===== src/rtl/display_pkg.sv =====
// Shared constants and state type for the seven-segment display scheduler.
package display_pkg;

    localparam int HEX_W          = 24;
    localparam int DEFAULT_DIGITS = 6;

    typedef enum logic {
        IDLE = 1'b0,
        SHOW = 1'b1
    } disp_state_t;

endpackage


===== src/rtl/display_tick_gen.sv =====
// Timing base for the display: digit-advance tick, frame boundary and dp blink tick.
module display_tick_gen #(
    parameter int SCAN_DIV     = 50000,
    parameter int DIGITS       = 6,
    parameter int BLINK_FRAMES = 50
) (
    input  logic clk,
    input  logic rst_n,
    output logic m_f,
    output logic frame_end,
    output logic dp_f
);

    localparam int PW  = (SCAN_DIV > 1)     ? $clog2(SCAN_DIV)     : 1;
    localparam int DGW = (DIGITS > 1)       ? $clog2(DIGITS)       : 1;
    localparam int BW  = (BLINK_FRAMES > 1) ? $clog2(BLINK_FRAMES) : 1;

    logic [PW-1:0]  pre_q, pre_d;
    logic [DGW-1:0] digit_q, digit_d;
    logic [BW-1:0]  blink_q, blink_d;

    // The digit counter only moves on m_f, so it tracks the driver's scan position.
    always_comb begin
        m_f       = (pre_q == PW'(SCAN_DIV - 1));
        frame_end = m_f && (digit_q == DGW'(DIGITS - 1));
        dp_f      = frame_end && (blink_q == BW'(BLINK_FRAMES - 1));

        pre_d   = m_f ? '0 : pre_q + PW'(1);
        digit_d = digit_q;
        blink_d = blink_q;
        if (m_f) begin
            digit_d = frame_end ? '0 : digit_q + DGW'(1);
        end
        if (frame_end) begin
            blink_d = dp_f ? '0 : blink_q + BW'(1);
        end
    end

    always_ff @(posedge clk or negedge rst_n) begin
        if (!rst_n) begin
            pre_q   <= '0;
            digit_q <= '0;
            blink_q <= '0;
        end else begin
            pre_q   <= pre_d;
            digit_q <= digit_d;
            blink_q <= blink_d;
        end
    end

endmodule


===== src/rtl/display_scheduler.sv =====
// Shares the display driver among NREQ requesters, round-robin with dwell, switching only on frame boundaries.
module display_scheduler
    import display_pkg::*;
#(
    parameter int SCAN_DIV     = 50000,
    parameter int DIGITS       = DEFAULT_DIGITS,
    parameter int DWELL_FRAMES = 200,
    parameter int BLINK_FRAMES = 50,
    parameter int NREQ         = 4
) (
    input  logic                    clk,
    input  logic                    rst_n,
    input  logic [NREQ-1:0]         req,
    input  logic [HEX_W*NREQ-1:0]   data,
    input  logic                    lock,
    output logic                    m_f,
    output logic                    dp_f,
    output logic [HEX_W-1:0]        hex,
    output logic [NREQ-1:0]         grant,
    output logic                    frame_end
);

    localparam int IW = $clog2(NREQ);
    localparam int DW = (DWELL_FRAMES > 1) ? $clog2(DWELL_FRAMES) : 1;

    disp_state_t      state_q, state_d;
    logic [IW-1:0]    owner_q, owner_d;
    logic [IW-1:0]    ptr_q, ptr_d;
    logic [DW-1:0]    dwell_q, dwell_d;
    logic [NREQ-1:0]  grant_q, grant_d;
    logic [HEX_W-1:0] hex_q, hex_d;
    logic [IW-1:0]    next_idx;
    logic             any_req;
    logic             rotate;

    display_tick_gen #(
        .SCAN_DIV     (SCAN_DIV),
        .DIGITS       (DIGITS),
        .BLINK_FRAMES (BLINK_FRAMES)
    ) u_tick (
        .clk       (clk),
        .rst_n     (rst_n),
        .m_f       (m_f),
        .frame_end (frame_end),
        .dp_f      (dp_f)
    );

    // Search starts after ptr, so the current owner is the last candidate considered.
    function automatic logic [IW-1:0] rr_next(input logic [NREQ-1:0] r, input logic [IW-1:0] p);
        logic [IW-1:0] sel;
        logic          found;
        logic [IW-1:0] cand;
        sel   = p;
        found = 1'b0;
        for (int k = 1; k <= NREQ; k++) begin
            cand = IW'((int'(p) + k) % NREQ);
            if (!found && r[cand]) begin
                found = 1'b1;
                sel   = cand;
            end
        end
        return sel;
    endfunction

    always_comb begin
        state_d  = state_q;
        owner_d  = owner_q;
        ptr_d    = ptr_q;
        dwell_d  = dwell_q;
        grant_d  = grant_q;
        hex_d    = hex_q;
        any_req  = |req;
        next_idx = rr_next(req, ptr_q);
        rotate   = (dwell_q == DW'(DWELL_FRAMES - 1)) || !req[owner_q];

        if (frame_end) begin
            case (state_q)
                IDLE: begin
                    if (any_req) begin
                        state_d = SHOW;
                        owner_d = next_idx;
                        ptr_d   = next_idx;
                        dwell_d = '0;
                    end
                end
                SHOW: begin
                    if (!rotate) begin
                        dwell_d = dwell_q + DW'(1);
                    end else if (lock && req[owner_q]) begin
                        dwell_d = '0;
                    end else if (any_req) begin
                        owner_d = next_idx;
                        ptr_d   = next_idx;
                        dwell_d = '0;
                    end else begin
                        state_d = IDLE;
                        dwell_d = '0;
                    end
                end
                default: state_d = IDLE;
            endcase

            // hex is re-snapshotted every frame so a frame never shows mid-update data.
            if (state_d == SHOW) begin
                grant_d = NREQ'(1) << owner_d;
                hex_d   = data[HEX_W*int'(owner_d) +: HEX_W];
            end else begin
                grant_d = '0;
                hex_d   = '0;
            end
        end
    end

    always_ff @(posedge clk or negedge rst_n) begin
        if (!rst_n) begin
            state_q <= IDLE;
            owner_q <= '0;
            ptr_q   <= IW'(NREQ - 1);
            dwell_q <= '0;
            grant_q <= '0;
            hex_q   <= '0;
        end else begin
            state_q <= state_d;
            owner_q <= owner_d;
            ptr_q   <= ptr_d;
            dwell_q <= dwell_d;
            grant_q <= grant_d;
            hex_q   <= hex_d;
        end
    end

    assign grant = grant_q;
    assign hex   = hex_q;

endmodule


===== config.mk =====
export PLATFORM = asap7
export DESIGN_NAME = display_scheduler
export DESIGN_NICKNAME = d
export VERILOG_FILES = /design/src/rtl/display_pkg.sv /design/src/rtl/display_tick_gen.sv /design/src/rtl/display_scheduler.sv
export SDC_FILE = /design/constraint.sdc
export NUM_CORES = 1
export LEC_CHECK = 0
export ABC_CLOCK_PERIOD_IN_PS = 1283
export BUFFER_PORTS_ARGS = -buffer_cell BUFx4_ASAP7_75t_R
export CAP_MARGIN = 20
export CORE_MARGIN = 1
export CORE_UTILIZATION = 50
export CORNER = WC
export CTS_CLUSTER_SIZE = 10
export DETAILED_ROUTE_END_ITERATION = 7
export PLACE_DENSITY = 0.76
export SKIP_CTS_REPAIR_TIMING = 1
export SYNTH_ARGS = -nofsm -noshare
export SYNTH_HDL_FRONTEND = slang
export SYNTH_SLANG_ARGS = --single-unit

===== constraint.sdc =====
# times in ps, capacitances in fF
create_clock -name clk -period 1283 [get_ports clk]
set_input_delay 128.3 -clock clk [delete_from_list [all_inputs] [get_ports clk]]
set_output_delay 128.3 -clock clk [all_outputs]
set_load 2 [all_outputs]

* Word-level counts from Yosys, hierarchy flattened
Index checks and enable logic that the tools add are counted.
** Cells by class
- Eq/ne operators :: 7
- Add/subtract/negate cells :: 8
- Multipliers :: 1
- Shift operators :: 2
- $lt $le $gt $ge :: 5
- Reductions and logical operators :: 14
- Muxes and demuxes :: 39
- Bitwise gates (word level) :: 1
** Operator list (count)
- 96-bit by 8-bit indexed part select with 24-bit output :: 1
- 24-bit 2-to-1 mux :: 1
- 2-bit 2-to-1 mux :: 11
- 16-bit by 1-bit adder with 16-bit output (second input constant) :: 1
- 16-bit == test (second input constant) :: 1
- 16-bit 2-to-1 mux :: 1
- 8-bit 2-to-1 mux :: 2
- 8-bit one-hot mux with 2 select lines :: 1
- 2-bit by 3-bit < comparator with 1-bit output (second input constant) :: 5
- 1-bit 2-to-1 mux :: 12
- 1-bit binary-select mux with 2-bit select :: 5
- 8-bit by 1-bit adder with 8-bit output (second input constant) :: 1
- 8-bit == test (second input constant) :: 1
- 2-bit one-hot mux with 2 select lines :: 2
- 6-bit by 1-bit adder with 6-bit output (second input constant) :: 1
- 6-bit == test (second input constant) :: 1
- 1-bit logical AND :: 6
- 6-bit 2-to-1 mux :: 1
- 2-bit by 1-bit adder with 2-bit output (second input constant) :: 2
- 2-bit adder (second input constant) :: 2
- 1-bit zero test :: 4
- 2-bit by 2-bit multiplier with 4-bit output (first input constant) :: 1
- 4-bit 2-to-1 mux :: 1
- 2-bit != test (second input constant) :: 2
- 11 further kinds :: 11
** Storage, ports and cells
- Logic and storage cells :: 86
- Bits of input ports :: 103
- Register bits :: 66
- Output and inout port bits :: 31

* Depth between registers and ports, before layout
Gate-level depths: netlist of run 1.
- Depth after elaboration :: 21
- Depth in mapped cells :: 10
- Depth with buffers taken out :: 8

* Hierarchy
From an unflattened synthesis of run 1, not the netlist that was laid out.
** Unflattened totals
- Cells, all modules :: 465
- Area total of the unflattened synthesis :: 62.781 um^2
** By module, submodules not included
- display_scheduler :: cells each 353, sequential area each 15.542 um^2, area an instance 44.411 um^2, instances 1
- display_tick_gen :: cells each 112, sequential area each 9.477 um^2, area an instance 18.371 um^2, instances 1

* Worst setup path before layout of run 1
Ideal clock, no wire load.
- Path kind :: flip-flop to flip-flop
- From :: register dwell_q[1]
- To :: register grant_q[3], in the netlist grant[3]
- Data arrival time :: 535.0 ps
- Path buffers :: 1
- Data required time :: 1244.5 ps
- Clock period less this slack :: 573.5 ps
- Slack :: 709.5 ps
- Cell stages (with the launch flop) :: 9
- Setup time :: 38.5 ps
- Cells stage by stage :: DFFASRHQNx1 -> OR3x1 -> OR5x1 -> AND4x1 -> OR3x1 -> AND2x2 -> BUFx2 -> OR4x1 -> OAI21x1
** Between the ends
- Cells in the longest elaborated chain, start to end :: 7
- Elaborated cells between the ends (all ways) :: 10
- Classes of those cells :: eq/ne (1); shift (1); mux (7); reduce/logical (1)
** Ends and longest elaborated chain
- start: declaration :: line display_scheduler.sv:29 : logic [DW-1:0] dwell_q, dwell_d;
- start signal: assignment :: line display_scheduler.sv:126 : dwell_q <= dwell_d;
- 8-bit == test * :: line display_scheduler.sv:74 : rotate = (dwell_q == DW'(DWELL_FRAMES - 1)) || !req[owner_q];
- 1-bit logical OR * :: line display_scheduler.sv:74
- 2-bit 2-to-1 mux :: line display_scheduler.sv:87 : if (!rotate) begin
- 2-bit one-hot mux with 2 select lines :: line display_scheduler.sv:77 : case (state_q)
- 2-bit 2-to-1 mux :: line display_scheduler.sv:76 : if (frame_end) begin
- 1-bit by 2-bit left shift with 4-bit output :: line display_scheduler.sv:105 : grant_d = NREQ'(1) << owner_d;
- 4-bit 2-to-1 mux * :: line display_scheduler.sv:104 : if (state_d == SHOW) begin
- end signal: assignment :: line display_scheduler.sv:127 : grant_q <= grant_d;
- end: declaration :: line display_scheduler.sv:30 : logic [NREQ-1:0] grant_q, grant_d;
Mark *: on every way between the ends. The rest lies on a longest branch, timed or not. The select of a mux whose other input is x is not followed.
A chain may end at the register's enable or synchronous reset.

* Worst setup path in the final report of run 1
- From :: register dwell_q[4]
- To :: register hex_q[1], in the netlist hex[1]
** Between the ends
- Cells in the longest elaborated chain, start to end :: 8
- Elaborated cells between the ends (all ways) :: 11
- Classes of those cells :: mul (1); eq/ne (1); shift (1); mux (7); reduce/logical (1)
** Ends and longest elaborated chain
- 8-bit == test * :: line display_scheduler.sv:74
- 1-bit logical OR * :: line display_scheduler.sv:74
- 2-bit 2-to-1 mux :: line display_scheduler.sv:87
- 2-bit one-hot mux with 2 select lines :: line display_scheduler.sv:77
- 2-bit 2-to-1 mux :: line display_scheduler.sv:76
- 2-bit by 2-bit multiplier with 4-bit output :: line display_scheduler.sv:106 : hex_d = data[HEX_W*int'(owner_d) +: HEX_W];
- 96-bit by 8-bit indexed part select with 24-bit output :: line display_scheduler.sv:106
- 24-bit 2-to-1 mux * :: line display_scheduler.sv:104
- end signal: assignment :: line display_scheduler.sv:121 : hex_q <= '0;
- end signal: assignment :: line display_scheduler.sv:128 : hex_q <= hex_d;
- end: declaration :: line display_scheduler.sv:31 : logic [HEX_W-1:0] hex_q, hex_d;
Marks and branches as above.

==> impl_metrics.json, run 1 <==
{
  "viasPerCell": 7.15,
  "path_max_fanout": 28,
  "fin_crit_sh": 0.570,
  "coreArea_um2": 137,
  "worst_slew_pin_slew_ps": 279,
  "relSlewSlack": 0.129,
  "crit_required_ps": 1344,
  "hp-class": "flop to flop",
  "initial_utilization": 0.515,
  "gr-usage-all-layers": 0.109,
  "synth_common_cells": "71 x INVx1, 66 x DFFASRHQNx1, 60 x AO21x1, 39 x OR3x1, 35 x AND2x2",
  "ant_nets": 0,
  "design.die.area_um2": 193,
  "grt_pass1_wl_um": 2680,
  "grt_pass1_vias": 5387,
  "clock_sinks": 66,
  "place_area_um2": 87.1,
  "fmax_mhz": 1370,
  "cts_buffers": 9,
  "h-tree-depth": 3,
  "wl_per_cell_um": 2.17,
  "drc_errors": 0,
  "worstPathArrival_ps": 793,
  "placedCellCount": 757,
  "setup_viol": 0,
  "yosys.area.top_type": "DFFASRHQNx1",
  "p_per_area_nw_per_um2": 1050,
  "crit_family": "simple AND/OR/NAND/NOR gates",
  "num_vias": 5529,
  "yosysWarningCount": 1,
  "hold_violations": 0,
  "grt_max_degree": 67,
  "yosysMostFrequentCell": "INVx1",
  "fin_cells": 773,
  "maxCapViolCount": 0,
  "clockBufferDepth": 2,
  "critical_path_buf_inv_count": 0,
  "synth_flop_cell": "DFFASRHQNx1",
  "portBuffers": 133,
  "cts_tree": "built",
  "drtPass1Iterations": 4,
  "die_h_um": 13.9,
  "wirelength_um": 1680,
  "avgSynthCellArea_um2": 0.140,
  "final_design_area_no_fill_um2": 88.9,
  "num_rows": 43,
  "cts_root_buf": "BUFx4",
  "status": "complete, no violations",
  "area_delta_synth_final_pct": 25.7,
  "cp-start-kind": "flop",
  "io_pins": 134,
  "endpoint_kind": "flop",
  "cp_common_cell": "AND2x2",
  "yosysSeqAreaShare": 0.354,
  "drive_above_1_share": 0.444,
  "slew_violations": 0,
  "synth.top_cell.area_share": 0.354,
  "ir_drop_mv": 0.462,
  "synth.area.top_cells": "DFFASRHQNx1 35%, AO211x2 8.6%, AO31x2 7.9%",
  "worst_path_largest_cell_delay_ps": 153,
  "synthCells": 505,
  "period_needed_ps": 731,
  "place_congestion": 0.564,
  "path_class": "flop to flop",
  "path_cells": "AND2x2 > AND5x1 > OR4x1 > AO21x1 > AND2x2 > AO211x2 > AO31x2",
  "clkTransAtPathRegs_ps": 34,
  "setup_slack_ps": 552,
  "drt_iter0_markers": 106,
  "ys_ff_latch": 66,
  "crit_slowest_cell": "AND2x2",
  "fin_setup_tns_ps": 0,
  "clk-insertion-delay-late_ps": 93,
  "power.leakage_nw": 1060,
  "skew_ps": 7.61,
  "pre_cts_ws_ps": 550,
  "synth-async-reset-ratio": 1.00,
  "gr-total-overflow": 0,
  "die_w_um": 13.9,
  "rsz0062_at_grt": "false",
  "place_hpwl_um": 1230,
  "synth_area_um2": 70.7,
  "antennaDiodeCount": 0,
  "nets": 785,
  "ys_types": 36
}
[layout by cell type (no fill, tap or decap), types with 2 or more instances in the layout]
cell type,instances
AO211x2,26
AOI21x1,2
XOR2x2,6
NAND2x1,8
DFFASRHQNx1,66
AO21x1,60
AND2x2,35
OR5x2,2
AOI211x1,2
NOR3x1,2
OR4x1,14
AND3x1,6
OAI22x1,2
OR5x1,2
XNOR2x2,7
INVx1,71
OAI21x1,14
BUFx2,6
OR4x2,5
AO31x2,24
OR3x1,39
BUFx4,142
NOR2x1,13
OR2x2,8
OA21x2,34
AOI22x1,2
AND4x1,10
BUFx8,3
OA211x2,3
TIEHIx1,66
[registers in the layout (all words and copies together), names as in the netlist]
name            cells
owner_q             2
u_tick.blink_q      6
ptr_q               2
u_tick.pre_q       16
dwell_q             8
u_tick.digit_q      3
grant               4
state_q             1
hex                24
[logic make-up (layout without fill, tap and decap cells)]
kind of cell,count (synthesis),after routing,share of synthesized area
flops,66,66,0.354
other cells,1,66,0.000619
xor+xnor,13,13,0.0295
simple gates,146,146,0.193
buf+inv,106,223,0.0827
compound gates,173,173,0.341
[where the power goes]
group	leakage (nW)	switching, mW	total (mW)	internal, mW
combinational	902	0.0135	0.0298	0.0153
clock	29.0	0.0166	0.0347	0.0180
sequential	127	0.000549	0.0286	0.0279
[path summary, 6_finish.rpt]
check | slack [ps] | endpoint | startpoint | cells after the start
max | 552 | hex[1] | dwell_q[4] | 7
min | 82 | grant[3] | grant[3] | 1
max reg2reg | 552 | hex[1] | dwell_q[4] | 7
min reg2reg | 82 | grant[3] | grant[3] | 1
max in group asynchronous | 1096 | ptr_q[1] | rst_n | 1
min in group asynchronous | 84 | owner_q[1] | rst_n | 1
[routing by layer]
| metal | routed length, um | global-route usage | part of all wire |
|---|---|---|---|
| M4 | 158 | 0.0265 | 0.094 |
| M7 | 0 | 0 | 0 |
| M3 | 824 | 0.217 | 0.49 |
| M2 | 597 | 0.240 | 0.36 |
| M5 | 96 | 0.0512 | 0.057 |
| M6 | 0 | 0 | 0 |
[final cells by class]
class                      instances  area (um^2)
clock buffer                      15         1.66
clock inverter                     1       0.0875
fill                             746         48.4
inverter                          71         3.11
multi-input combinational        332         39.8
sequential                        66         25.0
tap                               86         2.51
tie                               66         2.89
timing repair buffer             136         13.8
[through the flow]
step | hold slack (ps) | utilization | total power, mW
2_1_floorplan | 79.1 | - | 0.0496
3_3_place_gp | 83.2 | 0.634 | 0.0585
3_5_place_dp | 82.7 | 0.634 | 0.0589
4_1_cts | 82.5 | 0.647 | 0.0933
5_1_grt | 84.3 | 0.647 | 0.0966
6_report | 82.4 | 0.647 | 0.0931
(Power assumes the default switching activity.)
==> run 2: changes to the inputs <==
ABC_AREA = 1   (was unset)
ABC_CLOCK_PERIOD_IN_PS = 670   (was 1283)
PLACE_DENSITY = 0.78   (was 0.76)
clock period = 670 ps   (was 1283 ps; I/O delays follow)
==> run 2 against run 1 <==
Net effect: non-clock buffer count up 11; die area up 5.6%; flip-flop and latch count unchanged; synthesized area up 6.6%; setup slack worse by 520 ps; sequential share of layout area down 1.7 points; clock-buffer cell count down 3; clock skew down 1.2 ps; final cell count up 18%.
==> impl_metrics.json, run 2 <==
{
  "worstPathArrival_ps": 576,
  "initial_utilization": 0.508,
  "m3_length_um": 792,
  "switching_power_mw": 0.0706,
  "synth.top_cell.area_share": 0.332,
  "p_seq_frac": 0.345,
  "synth_flop_cell": "DFFASRHQNx1",
  "cts_root_buf": "BUFx4",
  "hp-class": "input pin to asynchronous set/reset pin",
  "place_area_um2": 92.8,
  "gr-total-overflow": 0,
  "seq_area_um2": 25.0,
  "clockBufferDepth": 2,
  "period_needed_ps": 643,
  "power_mw": 0.195,
  "cp_common_cell": "NAND2x2",
  "clkTransAtPathRegs_ps": 34,
  "synth_area_um2": 75.3,
  "layout_commonest_cell": "BUFx4",
  "drtPass1Iterations": 4,
  "cts_tree": "built",
  "ir_drop_mv": 0.943,
  "area_delta_synth_final_pct": 25.5,
  "path_max_fanout": 7,
  "die_h_um": 14.3,
  "coreArea_um2": 148,
  "skew_ps": 6.45,
  "synth-async-reset-ratio": 1.00,
  "path_cells": "NOR2x1 > AND3x2 > NAND2x1 > NOR3x2 > NAND2x2 > NOR2x2 > NAND2x2 > INVx1 > AND4x1 > BUFx4",
  "num_vias": 5789,
  "yosysMostFrequentCell": "INVx1",
  "place_congestion": 0.555,
  "final_design_area_no_fill_um2": 94.5,
  "antennaDiodeCount": 0,
  "portBuffers": 133,
  "status": "complete, no violations",
  "path_class": "flop to output pin",
  "fillers": 817,
  "synth_common_cells": "125 x INVx1, 121 x OAI21x1, 66 x DFFASRHQNx1, 61 x AND2x2, 56 x NAND2x1",
  "grt_pass1_wl_um": 2640,
  "layout_common_cells": "142 x BUFx4, 125 x INVx1, 121 x OAI21x1, 66 x DFFASRHQNx1, 66 x TIEHIx1",
  "ys_ff_latch": 66,
  "relSlewSlack": 0.175,
  "hold_violations": 0,
  "p_per_area_nw_per_um2": 2070,
  "nets": 919,
  "cts_buffers": 9,
  "maxCapViolCount": 0,
  "worst_path_largest_cell_delay_ps": 109,
  "rsz0062_at_grt": "false",
  "slew_violations": 0,
  "largest_reg_flops": 24,
  "fin_crit_sh": 0.959,
  "multi_input_area_um2": 41.9,
  "power.leakage_nw": 1080,
  "ys_types": 33,
  "drc_errors": 0,
  "p_int_mw": 0.123,
  "avgSynthCellArea_um2": 0.122,
  "design.die.area_um2": 204,
  "grt_max_degree": 67,
  "gr-usage-all-layers": 0.0994,
  "crit_required_ps": 603,
  "wl_m2_um": 512,
  "worst_slew_pin_slew_ps": 264,
  "drt_iter0_markers": 108,
  "die_w_um": 14.3,
  "cp-start-kind": "flop",
  "io_pins": 134,
  "yosysSeqAreaShare": 0.332,
  "h-tree-depth": 3,
  "route.m4.wl_um": 157,
  "endpoint_kind": "output pin",
  "p_clk_frac": 0.316,
  "synth.area.top_cells": "DFFASRHQNx1 33%, OAI21x1 19%, INVx1 7.3%",
  "grt_pass1_vias": 5717,
  "ant_nets": 0,
  "yosys.area.top_type": "DFFASRHQNx1",
  "setup_viol": 0,
  "place_hpwl_um": 1250,
  "clock_sinks": 66,
  "viasPerCell": 6.35,
  "num_rows": 45,
  "pwr-share-comb": 0.339,
  "yosysWarningCount": 1,
  "wl_per_cell_um": 1.75,
  "crit_slowest_cell": "DFFASRHQNx1",
  "clk-insertion-delay-late_ps": 92,
  "fin_setup_tns_ps": 0,
  "wirelength_um": 1590,
  "synthCells": 619,
  "drive_above_1_share": 0.319,
  "switching_share": 0.362,
  "fmax_mhz": 1560
}
## run 2: cell count changes after synthesis, sizes merged, moves of 9 or more
cell   delta
XOR2     +12
AO211    -26
NAND2    +51
NOR2     +46
AO21     -41
BUF       -9
OR4      -16
OA21     -31
INV      +58
AND2     +28
AO31     -24
OAI21   +107
OR3      -29
## run 2: final cells by class
type / instances / share of cell area
multi-input combinational: 397 / 0.443
sequential: 66 / 0.265
timing repair buffer: 147 / 0.157
inverter: 129 / 0.0605
tie: 66 / 0.0305
tap: 90 / 0.0278
clock buffer: 12 / 0.0134
clock inverter: 4 / 0.00324
## run 2: final timing paths
check                                 from       end  slack, ps  depth (start not counted)
setup / recovery           u_tick.pre_q[1]      dp_f         27                         10
hold / removal                       rst_n    hex[2]         17                          1
setup reg to reg                  ptr_q[0]    hex[8]         54                         14
hold reg to reg                   grant[0]  grant[0]         84                          1
max in group asynchronous            rst_n  ptr_q[1]        526                          1
min in group clk                  data[72]    hex[0]         39                          5
## run 2: metal layers
layer | track usage | vias up | share of wire
M3 | 0.200 | 379 | 0.50
M5 | 0.0556 | 0 | 0.080
M2 | 0.200 | 3045 | 0.32
M4 | 0.0315 | 121 | 0.099
M1 | - | 2244 | -
M7 | 0 | - | 0
M6 | 0 | 0 | 0
## run 2: critical path: cells and delay by family, from the launching register on
kind / cells / cell delay, ps
buf+inv: 2 / 69
simple gates: 8 / 303
flops: 1 / 109
## run 2: power groups by stage
| stage | combinational, mW | sequential (mW) | clock [mW] |
|---|---|---|---|
| CTS | 0.0663 | 0.0674 | 0.0624 |
| floorplan | 0.0495 | 0.0693 | 0 |
| finish | 0.0661 | 0.0674 | 0.0618 |
| global placement | 0.0653 | 0.0693 | 0 |
| detailed placement | 0.0662 | 0.0693 | 0 |
| global route | 0.0697 | 0.0673 | 0.0656 |
## run 2: cells by family after synthesis
kind of cell	synth area share
buf+inv	0.111
compound gates	0.238
other cells	0.000581
flops	0.332
simple gates	0.277
xor+xnor	0.0406
## run 2: stage by stage
stage,std cells,worst slack [ps],hold WS (ps),util
finish,911,27.4,17.5,0.637
global route,911,2.67,23.2,0.637
CTS,909,21.7,26.6,0.636
detailed placement,893,64.1,83.0,0.626
global placement,893,79.4,82.2,0.626
floorplan,684,148,24.2,-
==> run 3: changes to the inputs <==
ABC_AREA = 0   (was 1)
PLACE_DENSITY = 0.79   (was 0.78)
==> run 3 against run 2 <==
Net effect: global-route usage up 0.72 points; largest cell class unchanged; first-iteration DRC count is 13% higher; largest power group is now clock; setup slack better by 1.4 ps; critical endpoint unchanged; highest routed layer unchanged; sequential power shrank 19%; hold slack worse by 2.9 ps; register-to-register slack improved by 20 ps; critical path type unchanged; design area decreased by 5.1%; clock-buffer cell count fell by 1; non-clock buffer count down 3; die area is 5.3% lower; fmax up 0.22%.
==> impl_metrics.json, run 3 (synthesis gave the netlist of run 1 again) <==
{
  "place_congestion": 0.569,
  "cp-start-kind": "flop",
  "ir_drop_mv": 0.909,
  "place_hpwl_um": 1260,
  "grt_pass1_wl_um": 2620,
  "path_class": "flop to output pin",
  "cts_buffers": 9,
  "power.leakage_nw": 1080,
  "wl_m2_um": 597,
  "route.m4.wl_um": 163,
  "drt_iter0_markers": 122,
  "fin_hold_ws_ps": 14.5,
  "hp-class": "input pin to asynchronous set/reset pin",
  "drtPass1Iterations": 4,
  "drc_errors": 0,
  "wirelength_um": 1660,
  "design.die.area_um2": 193,
  "area_delta_synth_final_pct": 26.9,
  "clockBufferDepth": 2,
  "m3_length_um": 793,
  "num_vias": 5489,
  "fin_cells": 781,
  "clkTransAtPathRegs_ps": 35,
  "io_pins": 134,
  "grt_pass1_vias": 5283,
  "initial_utilization": 0.515,
  "wl_per_cell_um": 2.13,
  "crit_required_ps": 603,
  "period_needed_ps": 641,
  "cts_root_buf": "BUFx4",
  "maxCapViolCount": 0,
  "grt_max_degree": 67,
  "gr-usage-all-layers": 0.107,
  "place_area_um2": 87.9,
  "antennaDiodeCount": 0,
  "layout_common_cells": "142 x BUFx4, 71 x INVx1, 66 x DFFASRHQNx1, 66 x TIEHIx1, 60 x AO21x1",
  "nets": 793,
  "die_h_um": 13.9,
  "fmax_mhz": 1560,
  "endpoint_kind": "output pin",
  "hold_violations": 0,
  "fin_setup_tns_ps": 0,
  "gr-total-overflow": 0,
  "viasPerCell": 7.03,
  "slew_violations": 0,
  "layout_commonest_cell": "BUFx4",
  "clock_sinks": 66,
  "p_per_area_nw_per_um2": 1980,
  "status": "complete, no violations",
  "cts_tree": "built",
  "portBuffers": 133,
  "drive_above_1_share": 0.450,
  "placedCellCount": 765,
  "path_max_fanout": 5,
  "h-tree-depth": 3,
  "rsz0062_at_grt": "false",
  "worstPathArrival_ps": 574,
  "fin_crit_sh": 0.957,
  "final_design_area_no_fill_um2": 89.7,
  "ant_nets": 0,
  "die_w_um": 13.9,
  "largest_reg_flops": 24,
  "num_rows": 43,
  "setup_viol": 0,
  "coreArea_um2": 137,
  "worst_slew_pin_slew_ps": 258,
  "skew_ps": 7.35,
  "relSlewSlack": 0.193,
  "clk-insertion-delay-late_ps": 94
}
-- run 3: area by class of cell --
cell class              count  area, um^2
inverters                  71        3.11
flip-flops and latches     66        25.0
fillers                   697        47.6
clock inverters             5       0.437
tie cells                  66        2.89
clock buffers              11        1.30
well taps                  86        2.51
multi-input cells         332        39.8
repair buffers            144        14.6
-- run 3: path summary, 6_finish.rpt --
| path | start | endpoint | slack [ps] | depth (start not counted) |
|---|---|---|---|---|
| max in group asynchronous | rst_n | ptr_q[0] | 549 | 1 |
| max reg2reg | u_tick.pre_q[0] | u_tick.pre_q[15] | 74 | 7 |
| max | u_tick.pre_q[0] | dp_f | 29 | 8 |
| min reg2reg | grant[3] | grant[3] | 85 | 1 |
| min | rst_n | hex[4] | 15 | 1 |
| min in group clk | data[64] | hex[16] | 45 | 3 |
-- run 3: power by group --
part           leakage, nW  internal (mW)  switching, mW
sequential             127         0.0534       0.000949
clock                 29.5         0.0307         0.0356
combinational          925         0.0297         0.0261
-- run 3: critical path, cell delays in order, from the launching register on --
cell and delay, ps:
DFFASRHQNx1 123, OR3x1 67, NOR2x1 25, AND4x2 55, INVx1 18, OR4x1 64
OR5x1 76, INVx1 17, BUFx4 37
-- run 3: metrics by stage --
stage,setup slack [ps],power [mW],util
after floorplan,96.5,0.0943,-
after global routing,7.59,0.184,0.653
final,28.9,0.177,0.653
after global placement,89.8,0.112,0.641
after CTS,23.6,0.178,0.653
after detailed placement,84.3,0.112,0.641
-- run 3: routing by layer --
metal,track usage,vias to the layer above,share of wire
M4,0.0302,101,0.098
M7,0,-,0
M1,-,2075,-
M6,0,0,0
M2,0.237,2951,0.36
M5,0.0535,0,0.064
M3,0.205,362,0.48
